This run uses the ASAP7 PDK with modified .lib files. The gates' delay, capacitance and power values were changed, so the results differ from those of the original ASAP7. The other PDK files (.lef, .gds, wire RC) are unchanged.

File: config.mk
export PLATFORM = asap7
export DESIGN_NAME = rshift_lane_serializer
export DESIGN_NICKNAME = d
export VERILOG_FILES = /design/src/rtl/rshift_lane_serializer.sv
export SDC_FILE = /design/constraint.sdc
export NUM_CORES = 2
export LEC_CHECK = 0
export ABC_AREA = 1
export BUFFER_PORTS_ARGS = -buffer_cell BUFx2_ASAP7_75t_R
export CORE_MARGIN = 2
export CORE_UTILIZATION = 40
export CORNER = TC
export CTS_BUF_LIST = BUFx16f_ASAP7_75t_R
export DETAILED_ROUTE_END_ITERATION = 10
export SYNTH_ARGS = -nofsm -noshare
export SYNTH_HDL_FRONTEND = slang
export SYNTH_SLANG_ARGS = --single-unit
export TC_NLDM_LIB_FILES = /design/modified/asap7sc7p5t_AO_RVT_TT_nldm_211120.lib /design/modified/asap7sc7p5t_INVBUF_RVT_TT_nldm_220122.lib /design/modified/asap7sc7p5t_OA_RVT_TT_nldm_211120.lib /design/modified/asap7sc7p5t_SIMPLE_RVT_TT_nldm_211120.lib /design/modified/asap7sc7p5t_SEQ_RVT_TT_nldm_220123.lib
File: constraint.sdc
# times in ps, capacitances in fF
create_clock -name clk -period 393 [get_ports clk]
set_clock_uncertainty 10 [all_clocks]
set_input_delay 78.6 -clock clk [delete_from_list [all_inputs] [get_ports clk]]
set_output_delay 78.6 -clock clk [all_outputs]
set_load 1 [all_outputs]
File: src/rtl/rshift_lane_serializer.sv
// Ping-pong capture of full lane vectors from the right-shift bridge,
// replayed one lane per valid/ready transfer toward the score-matmul feeder.
module rshift_lane_serializer #(
  parameter int LANE_WIDTH = 256,
  parameter int NUM_LANES  = 4,
  parameter int CNT_WIDTH  = 16
) (
  input  logic                            clk,
  input  logic                            rst_n,
  input  logic                            in_valid,
  input  logic [NUM_LANES*LANE_WIDTH-1:0] in_data,
  output logic                            in_ready,
  output logic                            out_valid,
  input  logic                            out_ready,
  output logic [LANE_WIDTH-1:0]           out_data,
  output logic [$clog2(NUM_LANES)-1:0]    out_lane_idx,
  output logic                            out_last,
  output logic                            overflow,
  output logic [CNT_WIDTH-1:0]            vec_count
);

  localparam int IW = $clog2(NUM_LANES);
  localparam int VW = NUM_LANES * LANE_WIDTH;
  localparam logic [IW-1:0] LAST_IDX = IW'(NUM_LANES - 1);

  typedef enum logic {
    IDLE,
    DRAIN
  } rd_state_t;

  rd_state_t      state;
  logic [VW-1:0]  bank [2];
  logic [1:0]     full;
  logic [1:0]     full_nxt;
  logic           wr_sel;
  logic           rd_sel;
  logic           rd_sel_nxt;
  logic [IW-1:0]  lane_cnt;
  logic           cap;
  logic           drop;
  logic           xfer;
  logic           last_lane;
  logic           done;

  assign cap       = in_valid & ~full[wr_sel];
  assign drop      = in_valid & full[wr_sel];
  assign xfer      = out_valid & out_ready;
  assign last_lane = (lane_cnt == LAST_IDX);
  assign done      = xfer & last_lane;

  // A bank freed by the last-lane transfer is only seen empty next cycle,
  // so capture and free never target the same bank on one edge.
  always_comb begin
    full_nxt = full;
    if (cap) begin
      full_nxt[wr_sel] = 1'b1;
    end
    if (done) begin
      full_nxt[rd_sel] = 1'b0;
    end
    rd_sel_nxt = rd_sel ^ done;
  end

  always_ff @(posedge clk) begin
    if (!rst_n) begin
      state     <= IDLE;
      full      <= '0;
      wr_sel    <= 1'b0;
      rd_sel    <= 1'b0;
      lane_cnt  <= '0;
      overflow  <= 1'b0;
      vec_count <= '0;
    end else begin
      full   <= full_nxt;
      rd_sel <= rd_sel_nxt;
      if (cap) begin
        wr_sel    <= ~wr_sel;
        vec_count <= vec_count + CNT_WIDTH'(1);
      end
      if (drop) begin
        overflow <= 1'b1;
      end
      if (xfer) begin
        lane_cnt <= last_lane ? '0 : lane_cnt + IW'(1);
      end
      state <= full_nxt[rd_sel_nxt] ? DRAIN : IDLE;
    end
  end

  always_ff @(posedge clk) begin
    if (cap) begin
      bank[wr_sel] <= in_data;
    end
  end

  assign in_ready     = ~(full[0] & full[1]);
  assign out_valid    = (state == DRAIN);
  assign out_lane_idx = lane_cnt;
  assign out_last     = out_valid & last_lane;
  assign out_data     = bank[rd_sel][int'(lane_cnt)*LANE_WIDTH +: LANE_WIDTH];

endmodule

File: asap7_excerpts/config.mk
# From asap7/config.mk (excerpt)
# A value set with ?= is a default, which the design's own settings replace.
export DONT_USE_CELLS          = *x1p*_ASAP7* *xp*_ASAP7*
export DONT_USE_CELLS          += SDF* ICG*
export IO_PLACER_H             ?= M4
export IO_PLACER_V             ?= M5
export PLACE_DENSITY ?= 0.60
export MIN_ROUTING_LAYER       ?= M2
export MIN_CLK_ROUTING_LAYER   ?= M4
export MAX_ROUTING_LAYER       ?= M7
File: asap7_excerpts/tech.lef
# From asap7/lef/asap7_tech_1x_201209.lef (excerpt)
LAYER M1
  TYPE ROUTING ;
  DIRECTION VERTICAL ;
  PITCH 0.036 ;
  WIDTH 0.018 ;
END M1
LAYER M2
  TYPE ROUTING ;
  DIRECTION HORIZONTAL ;
  WIDTH 0.018 ;
  PITCH 0.045 0.036 ;
END M2
LAYER M3
  TYPE ROUTING ;
  DIRECTION VERTICAL ;
  PITCH 0.036 ;
  WIDTH 0.018 ;
END M3
LAYER M4
  TYPE ROUTING ;
  DIRECTION HORIZONTAL ;
  PITCH 0.048 ;
  WIDTH 0.024 ;
END M4
LAYER M5
  TYPE ROUTING ;
  DIRECTION VERTICAL ;
  PITCH 0.048 ;
  WIDTH 0.024 ;
END M5
LAYER M6
  TYPE ROUTING ;
  DIRECTION HORIZONTAL ;
  PITCH 0.064 ;
  WIDTH 0.032 ;
END M6
LAYER M7
  TYPE ROUTING ;
  DIRECTION VERTICAL ;
  PITCH 0.064 ;
  WIDTH 0.032 ;
  TYPE ROUTING ;
  DIRECTION VERTICAL ;
END M7
# From asap7/lef/asap7sc7p5t_28_R_1x_220121a.lef (excerpt)
SITE asap7sc7p5t
  CLASS CORE ;
  SIZE 0.054 BY 0.270 ;
END asap7sc7p5t
File: asap7_excerpts/setRC.tcl
# From asap7/setRC.tcl (excerpt)
# Resistance in kohm and capacitance in fF, per um of wire. Final timing uses extracted values instead.
set_layer_rc -layer M2 -resistance 4.62311E-02 -capacitance 1.84542E-01
set_layer_rc -layer M3 -resistance 3.63251E-02 -capacitance 1.53955E-01
set_layer_rc -layer M4 -resistance 2.03083E-02 -capacitance 1.89434E-01
set_layer_rc -layer M5 -resistance 1.93005E-02 -capacitance 1.71593E-01
set_layer_rc -layer M6 -resistance 1.18619E-02 -capacitance 1.76146E-01
set_layer_rc -layer M7 -resistance 1.25311E-02 -capacitance 1.47030E-01
set_wire_rc -signal -resistance 3.23151E-02 -capacitance 1.73323E-01
set_wire_rc -clock -resistance 5.13971E-02 -capacitance 1.44549E-01
File: asap7_excerpts/modified/cells.lib
/* Modified .lib (not the original ASAP7 values) */
/* Excerpt of the modified library that the flow read. Cells: for some kinds of gate, the type with
   the most total area after synthesis. It also covers part of the worst setup path after synthesis.
   Delay tables are given for some arcs of that path, cut to the rows and columns near its slews and
   loads. The other tables are samples, cut to their first index points. Units and nominal
   conditions, the same in each file, are given once. Other cells, attributes and tables are
   omitted. */
/* /design/modified/asap7sc7p5t_AO_RVT_TT_nldm_211120.lib (modified) */
library (asap7sc7p5t_AO_RVT_TT_nldm_211120) {
  delay_model : table_lookup;
  capacitive_load_unit (1,ff);
  leakage_power_unit : "1pW";
  time_unit : "1ps";
  voltage_unit : "1V";
  nom_voltage : 0.7;
  lu_table_template (delay_template_7x7_x1) {
    variable_1 : input_net_transition;
    variable_2 : total_output_net_capacitance;
  }
  power_lut_template (power_template_7x7_x1) {
    variable_1 : input_transition_time;
    variable_2 : total_output_net_capacitance;
  }
  cell (AO21x1_ASAP7_75t_R) {
    area : 0.08748;
    leakage_power () {
      value : 92.2131;
    }
    pin (Y) {
      direction : output;
      function : "(A1 * A2) + (B)";
      internal_power () {
        related_pin : "B";
        when : "(!A1 * !A2)";
        rise_power (power_template_7x7_x1) {
          index_1 ("5, 10, 20");
          index_2 ("0.72, 1.44");
          values ( \
            "0.109158, 0.113536", \
            "0.104665, 0.108796", \
            "0.100263, 0.103744" \
          );
        }
      }
    }
    pin (A1) {
      direction : input;
      capacitance : 0.461501;
      rise_capacitance : 0.461501;
      fall_capacitance : 0.454408;
    }
    pin (A2) {
      direction : input;
      capacitance : 0.473117;
      rise_capacitance : 0.473117;
      fall_capacitance : 0.472776;
    }
    pin (B) {
      direction : input;
      capacitance : 0.473712;
      rise_capacitance : 0.468543;
      fall_capacitance : 0.473712;
    }
  }
  cell (AOI21x1_ASAP7_75t_R) {
    area : 0.11664;
    pin (Y) {
      direction : output;
      function : "(!A1 * !B) + (!A2 * !B)";
      timing () {
        related_pin : "A1";
        timing_sense : negative_unate;
        timing_type : combinational;
        cell_fall (delay_template_7x7_x1) {
          index_1 ("20, 40");
          index_2 ("0.36, 0.72, 1.44");
          values ( \
            "5.22581, 5.90712, 7.14062", \
            "6.69634, 7.64328, 9.30341" \
          );
        }
      }
    }
    pin (A1) {
      direction : input;
      capacitance : 0.923392;
      rise_capacitance : 0.912029;
      fall_capacitance : 0.923392;
    }
    pin (A2) {
      direction : input;
      capacitance : 0.79953;
      rise_capacitance : 0.79953;
      fall_capacitance : 0.798846;
    }
    pin (B) {
      direction : input;
      capacitance : 0.941527;
      rise_capacitance : 0.941527;
      fall_capacitance : 0.939892;
    }
  }
}
/* /design/modified/asap7sc7p5t_INVBUF_RVT_TT_nldm_220122.lib (modified) */
library (asap7sc7p5t_INVBUF_RVT_TT_nldm_211120) {
  lu_table_template (delay_template_7x7_x1) {
    variable_1 : input_net_transition;
    variable_2 : total_output_net_capacitance;
  }
  cell (BUFx2_ASAP7_75t_R) {
    area : 0.0729;
    leakage_power () {
      value : 79.1271;
    }
    pin (Y) {
      direction : output;
      function : "A";
      timing () {
        related_pin : "A";
        timing_sense : positive_unate;
        timing_type : combinational;
        cell_rise (delay_template_7x7_x1) {
          index_1 ("10, 20, 40");
          index_2 ("2.88, 5.76, 11.52, 23.04");
          values ( \
            "13.334, 17.0285, 23.933, 37.6309", \
            "15.309, 18.9211, 25.8239, 39.5501", \
            "18.624, 22.2737, 29.2061, 42.8971" \
          );
        }
      }
    }
    pin (A) {
      direction : input;
      capacitance : 0.470166;
      rise_capacitance : 0.470166;
      fall_capacitance : 0.470122;
    }
  }
  cell (INVx1_ASAP7_75t_R) {
    area : 0.04374;
    leakage_power () {
      value : 41.9502;
    }
    pin (Y) {
      direction : output;
      function : "!A";
    }
    pin (A) {
      direction : input;
      capacitance : 0.551736;
      rise_capacitance : 0.551736;
      fall_capacitance : 0.551486;
    }
  }
  cell (INVx2_ASAP7_75t_R) {
    area : 0.05832;
    pin (Y) {
      direction : output;
      function : "!A";
      timing () {
        related_pin : "A";
        timing_sense : negative_unate;
        timing_type : combinational;
        cell_rise (delay_template_7x7_x1) {
          index_1 ("20, 40, 80");
          index_2 ("2.88, 5.76, 11.52");
          values ( \
            "12.5963, 17.6634, 27.296", \
            "17.071, 23.6395, 33.6602", \
            "23.1562, 32.3853, 45.7886" \
          );
        }
      }
    }
    pin (A) {
      direction : input;
      capacitance : 1.0616;
      rise_capacitance : 1.0616;
      fall_capacitance : 1.06053;
    }
  }
}
/* /design/modified/asap7sc7p5t_OA_RVT_TT_nldm_211120.lib (modified) */
library (asap7sc7p5t_OA_RVT_TT_nldm_211120) {
  lu_table_template (delay_template_7x7_x1) {
    variable_1 : input_net_transition;
    variable_2 : total_output_net_capacitance;
  }
  cell (OAI21x1_ASAP7_75t_R) {
    area : 0.11664;
    leakage_power () {
      value : 155.494;
    }
    pin (Y) {
      direction : output;
      function : "(!A1 * !A2) + (!B)";
      timing () {
        related_pin : "A2";
        timing_sense : negative_unate;
        timing_type : combinational;
        cell_rise (delay_template_7x7_x1) {
          index_1 ("5, 10");
          index_2 ("0.72, 1.44");
          values ( \
            "5.1661, 6.58415", \
            "5.84545, 7.26745" \
          );
        }
      }
    }
    pin (A1) {
      direction : input;
      capacitance : 0.867672;
      rise_capacitance : 0.867672;
      fall_capacitance : 0.855699;
    }
    pin (A2) {
      direction : input;
      capacitance : 0.742948;
      rise_capacitance : 0.742948;
      fall_capacitance : 0.742889;
    }
    pin (B) {
      direction : input;
      capacitance : 0.975538;
      rise_capacitance : 0.973869;
      fall_capacitance : 0.975538;
    }
  }
}
/* /design/modified/asap7sc7p5t_SIMPLE_RVT_TT_nldm_211120.lib (modified) */
library (asap7sc7p5t_SIMPLE_RVT_TT_nldm_211120) {
  lu_table_template (delay_template_7x7_x1) {
    variable_1 : input_net_transition;
    variable_2 : total_output_net_capacitance;
  }
  power_lut_template (power_template_7x7_x1) {
    variable_1 : input_transition_time;
    variable_2 : total_output_net_capacitance;
  }
  cell (AND3x1_ASAP7_75t_R) {
    area : 0.08748;
    leakage_power () {
      value : 67.5092;
    }
    pin (Y) {
      direction : output;
      function : "(A * B * C)";
      timing () {
        related_pin : "A";
        timing_sense : positive_unate;
        timing_type : combinational;
        cell_rise (delay_template_7x7_x1) {
          index_1 ("5, 10, 20");
          index_2 ("0.72, 1.44");
          values ( \
            "14.4561, 16.9525", \
            "15.3113, 17.8389", \
            "17.203, 19.6579" \
          );
        }
      }
    }
    pin (A) {
      direction : input;
      capacitance : 0.483599;
      rise_capacitance : 0.483064;
      fall_capacitance : 0.483599;
    }
    pin (B) {
      direction : input;
      capacitance : 0.453472;
      rise_capacitance : 0.453472;
      fall_capacitance : 0.443703;
    }
    pin (C) {
      direction : input;
      capacitance : 0.452878;
      rise_capacitance : 0.452878;
      fall_capacitance : 0.442207;
    }
  }
  cell (NAND2x1_ASAP7_75t_R) {
    area : 0.08748;
    leakage_power () {
      value : 83.0243;
    }
    pin (Y) {
      direction : output;
      function : "(!A) + (!B)";
      timing () {
        related_pin : "A";
        timing_sense : negative_unate;
        timing_type : combinational;
        cell_fall (delay_template_7x7_x1) {
          index_1 ("5, 10");
          index_2 ("0.72, 1.44, 2.88");
          values ( \
            "4.18867, 5.36794, 7.68869", \
            "4.9349, 6.12674, 8.46048" \
          );
        }
      }
    }
    pin (A) {
      direction : input;
      capacitance : 0.960478;
      rise_capacitance : 0.960478;
      fall_capacitance : 0.925352;
    }
    pin (B) {
      direction : input;
      capacitance : 0.960621;
      rise_capacitance : 0.959178;
      fall_capacitance : 0.960621;
    }
  }
  cell (NOR2x1_ASAP7_75t_R) {
    area : 0.08748;
    leakage_power () {
      value : 78.7803;
    }
    pin (Y) {
      direction : output;
      function : "(!A * !B)";
      timing () {
        related_pin : "A";
        timing_sense : negative_unate;
        timing_type : combinational;
        cell_rise (delay_template_7x7_x1) {
          index_1 ("5, 10, 20");
          index_2 ("0.72, 1.44, 2.88");
          values ( \
            "5.22283, 6.80169, 9.91205", \
            "6.06898, 7.66029, 10.7868", \
            "7.41241, 9.18313, 12.3264" \
          );
        }
      }
      internal_power () {
        related_pin : "B";
        rise_power (power_template_7x7_x1) {
          index_1 ("5, 10");
          index_2 ("0.72, 1.44");
          values ( \
            "0.173342, 0.176739", \
            "0.167846, 0.173073" \
          );
        }
      }
    }
    pin (A) {
      direction : input;
      capacitance : 0.881197;
      rise_capacitance : 0.848094;
      fall_capacitance : 0.881197;
    }
    pin (B) {
      direction : input;
      capacitance : 0.895118;
      rise_capacitance : 0.895118;
      fall_capacitance : 0.892945;
    }
  }
}
/* /design/modified/asap7sc7p5t_SEQ_RVT_TT_nldm_220123.lib (modified) */
library (asap7sc7p5t_SEQ_RVT_TT_nldm_220123) {
  lu_table_template (delay_template_7x7) {
    variable_1 : input_net_transition;
    variable_2 : total_output_net_capacitance;
  }
  power_lut_template (passive_power_template_7x1) {
    variable_1 : input_transition_time;
  }
  cell (DFFHQNx1_ASAP7_75t_R) {
    area : 0.2916;
    leakage_power () {
      value : 179.195;
    }
    pin (QN) {
      direction : output;
      function : "IQN";
      timing () {
        related_pin : "CLK";
        timing_sense : non_unate;
        timing_type : rising_edge;
        cell_fall (delay_template_7x7) {
          index_1 ("5, 10");
          index_2 ("1.44, 2.88, 5.76");
          values ( \
            "39.997, 46.5665, 56.3832", \
            "41.3695, 47.9396, 57.7567" \
          );
        }
      }
    }
    pin (CLK) {
      direction : input;
      capacitance : 0.351305;
      rise_capacitance : 0.351106;
      fall_capacitance : 0.351305;
      internal_power () {
        when : "(!D * !QN)";
        fall_power (passive_power_template_7x1) {
          index_1 ("5, 10, 20");
          values ( \
            "0.648436, 0.644558, 0.637892" \
          );
        }
      }
    }
    pin (D) {
      direction : input;
      capacitance : 0.413528;
      rise_capacitance : 0.413528;
      fall_capacitance : 0.411222;
    }
    ff (IQN,IQNN) {
      clocked_on : "CLK";
      next_state : "!D";
    }
  }
}
(results with the modified .lib)
=== Cells and area after synthesis, for the excerpt's cell types ===
{| class="wikitable"
|+ Cells by type
! library cell !! count !! area (um2)
|-
| DFFHQNx1 || 2073 || 604.487
|-
| AO21x1 || 2861 || 250.280
|-
| NOR2x1 || 2047 || 179.072
|-
| AOI21x1 || 640 || 74.650
|-
| NAND2x1 || 571 || 49.951
|-
| BUFx2 || 673 || 49.062
|-
| OAI21x1 || 243 || 28.344
|-
| AND3x1 || 246 || 21.520
|-
| INVx1 || 273 || 11.941
|-
| INVx2 || 3 || 0.175
|-
| types not in the excerpt (14) || 597 || 78.222
|-
| all cells || 10227 || 1347.702
|}

=== Cell delays on the worst setup path before layout ===
No wires, ideal clock.

* Path type: register to output
* Clock arrival at the launching flip-flop: 0.0 ps

{| class="wikitable"
|+ Arcs
! library cell !! arc !! edges !! input slew (ps) !! fanout !! load capacitance (fF) !! cell delay (ps)
|-
| DFFHQNx1 || CLK to QN || rise to fall || 0.0 || 4 || 2.89 || 45.2
|-
| INVx2 || A to Y || fall to rise || 27.7 || 6 || 3.25 || 15.0
|-
| BUFx2 || A to Y || rise to rise || 17.6 || 10 || 4.69 || 17.1
|-
| BUFx2 || A to Y || rise to rise || 14.7 || 10 || 7.40 || 19.9
|-
| BUFx2 || A to Y || rise to rise || 21.6 || 10 || 9.12 || 23.2
|-
| AOI21x1 || A1 to Y || rise to fall || 26.1 || 1 || 0.74 || 6.5
|-
| OAI21x1 || A2 to Y || fall to rise || 7.0 || 1 || 0.96 || 5.9
|-
| NAND2x1 || A to Y || rise to fall || 8.1 || 1 || 1.00 || 5.1
|}

* Arrival time: 138.0 ps
* Data required time: 304.4 ps
* Setup slack: 166.4 ps

(results with the modified .lib)
==> flow_summary.yaml <==
cts:
  clock_latency_ps: 68
  cts_buffer_depth: 4
  root_buffer: "BUFx16f"
  cts.sinks: 2073
  cts_tree: "built"
  cts-htree-levels: 3
  cts-buffers-inserted: 120
  clk_pin_slew_ps: 9
detailed_routing:
  wl_m4_mm: 5.45
  dr.pass1.iters: 7
  ant_nets: 0
  drc: 0
  m2_length_mm: 15.4
  drt_iter0_markers: 2021
  wl_m3_mm: 18.9
  top_layer: "M7"
  wl_per_cell_um: 3.13
  avgViaCountPerCell: 7.77
  wl_mm: 42.0
  vias: 104446
pwr:
  power_density_nw_per_um2: 12300
  power.total_mw: 19.5
  p_leak_nw: 1020
  vdd_ir_drop_max_mv: 5.53
global_routing:
  grt_use_total_pct: 12.4
  grt_first_pass_wirelength_mm: 59.0
  grt_max_degree: 116
  overflow: 0
  grt_pass1_vias: 93070
critical_path:
  r2r_slack_ps: 34
  ff2ff_path_depth: 8
  crit_fanout: 47
  worstPathArrival_ps: 300
  max_stage_delay_ps: 52
  critPathSlowestCell: "DFFHQNx3"
  critPathLaunchType: "flop"
  path_class: "flop to output pin"
  crit_path_frequent_cell: "AO21x1"
  worstPathCellList: "BUFx6f > BUFx12f > INVx13 > BUFx4f > BUFx4 > AO21x1 > AO21x1 > AO21x1 > NAND2x1 > BUFx2"
  r2r-end: "bank[1][954]"
  required_ps: 304
  cp-end-kind: "output pin"
  worstReg2RegStart: "full[1]"
die:
  dieArea_um2: 3850
  rows: 214
  ios: 1306
  die_h_um: 62.0
  die_w_um: 62.0
  core_um2: 3350
  start_util_pct: 40.3
yosys:
  yosysSeqAreaShare_pct: 44.9
  synthArstFlopShare_pct: 0
  syn-num-nets: 11255
  synthDistinctLibCells: 24
  syn_area_um2: 1350
  ys_seq_elements: 2073
  synth_warnings: 1
  avgSynthCellArea_um2: 0.132
  postSynthCellCount: 10227
  ys.flop_type: "DFFHQNx1"
sta:
  slew_viol_final: 0
  rsz0062_at_grt: "yes"
  finalSetupViolCount: 0
  hold_violations: 0
  period_minus_slack_ps: 388
  worstMarginPinSlew_ps: 226
  finalCritPeriodShare_pct: 98.8
  fin_setup_tns_ps: 0
  slew_headroom_pct: 29.5
  fmax_mhz: 2580
cells_and_area:
  multiInputGateArea_um2: 654
  final_common_cell: "BUFx2"
  nets: 13729
  drive_gt1_share_pct: 29.3
  area.growth.synth_to_final_pct: 17.6
  regArea_um2: 605
  final_cell_mix: "2903 x BUFx2, 2859 x AO21x1, 2070 x DFFHQNx1"
  fillers: 16478
  diodes: 0
run_status:
  status: "finished clean"
hold_path:
  min_path_cells: 2
  hold_path.class: "primary input to flop"
  min_from: "in_data[652]"
  worstHoldEndpoint: "bank[0][652]"
placed_design:
  dp_hpwl_mm: 30.0
  port_buffers: 1305
  routabilityCongestion: 0.594
flow_run:
  drv_cap: 0
-- power by group --
part	internal, mW	switching, mW
Sequential	10.2	1.01
Clock	1.82	1.95
Combinational	2.48	1.96
-- critical path: cells and delay by family, from the launching register on --
kind            cells  cell delay [ps]
compound gates      3               33
buf+inv             6               87
flops               1               52
simple gates        1                5
-- flip-flops by register name (all words and copies together), names as in the netlist, named ones only --
name,count
full,2
out_lane_idx,2
overflow,1
out_valid,1
rd_sel,1
bank,2048
wr_sel,1
vec_count,16
-- through the flow --
| stage | setup WS, ps | hold slack [ps] | area (um^2) | instances | util [%] |
|---|---|---|---|---|---|
| after floorplan | 166 | 28.0 | 1350 | 10227 | - |
| after detailed placement | 40.0 | 29.8 | 1410 | 11590 | 42.2 |
| after CTS | -0.0584 | 0.00695 | 1580 | 13425 | 47.2 |
| final | 4.69 | 15.1 | 1590 | 13442 | 47.3 |
| after global placement | 34.9 | 29.7 | 1410 | 11590 | 42.2 |
| after global routing | -4.03 | 7.81 | 1590 | 13442 | 47.3 |
-- logic make-up after synthesis --
kind of cell           synth area share, %
AO/OA/AOI/OAI                         29.2
AND/OR/NAND/NOR                       19.4
flip-flops                            44.9
buffers and inverters                 6.62
-- per-layer routing --
metal	vias to the layer above	GRT usage, %
M5	6	3.82
M6	2	0
M1	39244	-
M2	57142	28.3
M3	6907	23.8
M7	-	0
M4	1145	4.71
-- worst max-delay path by stage --
stage | start | slack, ps | depth (start not counted) | endpoint
3_5_place_dp | out_lane_idx[0] | 40 | 7 | out_data[205]
4_1_cts | out_lane_idx[0] | -0.06 | 8 | out_data[92]
2_1_floorplan | out_lane_idx[0] | 166 | 7 | out_data[206]
3_3_place_gp | out_lane_idx[0] | 35 | 7 | out_data[201]
5_1_grt | out_lane_idx[0] | -4 | 10 | out_data[100]
6_report | out_lane_idx[0] | 5 | 10 | out_data[60]
-- synthesized netlist by cell type (66+ instances only) --
library cell,n,area share (%)
AND3x1,246,1.6
OA211x2,240,2.1
INVx1,273,0.89
NOR2x1,2047,13
NAND2x1,571,3.7
BUFx12f,66,1.3
BUFx3,92,0.60
AOI21x1,640,5.5
AO21x1,2861,19
BUFx2,673,3.6
OAI21x1,243,2.1
DFFHQNx1,2073,45
AO21x2,100,0.76
-- final cells by class --
cell class | instances | share of cell area [%]
inverter | 277 | 0.816
timing repair inverter | 2 | 0.0129
sequential | 2073 | 38.1
tap | 644 | 1.18
timing repair buffer | 3201 | 15.6
clock buffer | 120 | 2.43
clock inverter | 99 | 0.503
multi-input combinational | 7026 | 41.3
-- repair_timing --
action	CTS	global route
cloned	1	10
hold endpoints to repair	1981	0
pin swaps	27	38
gates resized for setup	31	60
hold buffers	1605	0
endpoints found under the setup margin	216	220
setup buffers	10	7
(Power assumes the default switching activity.)
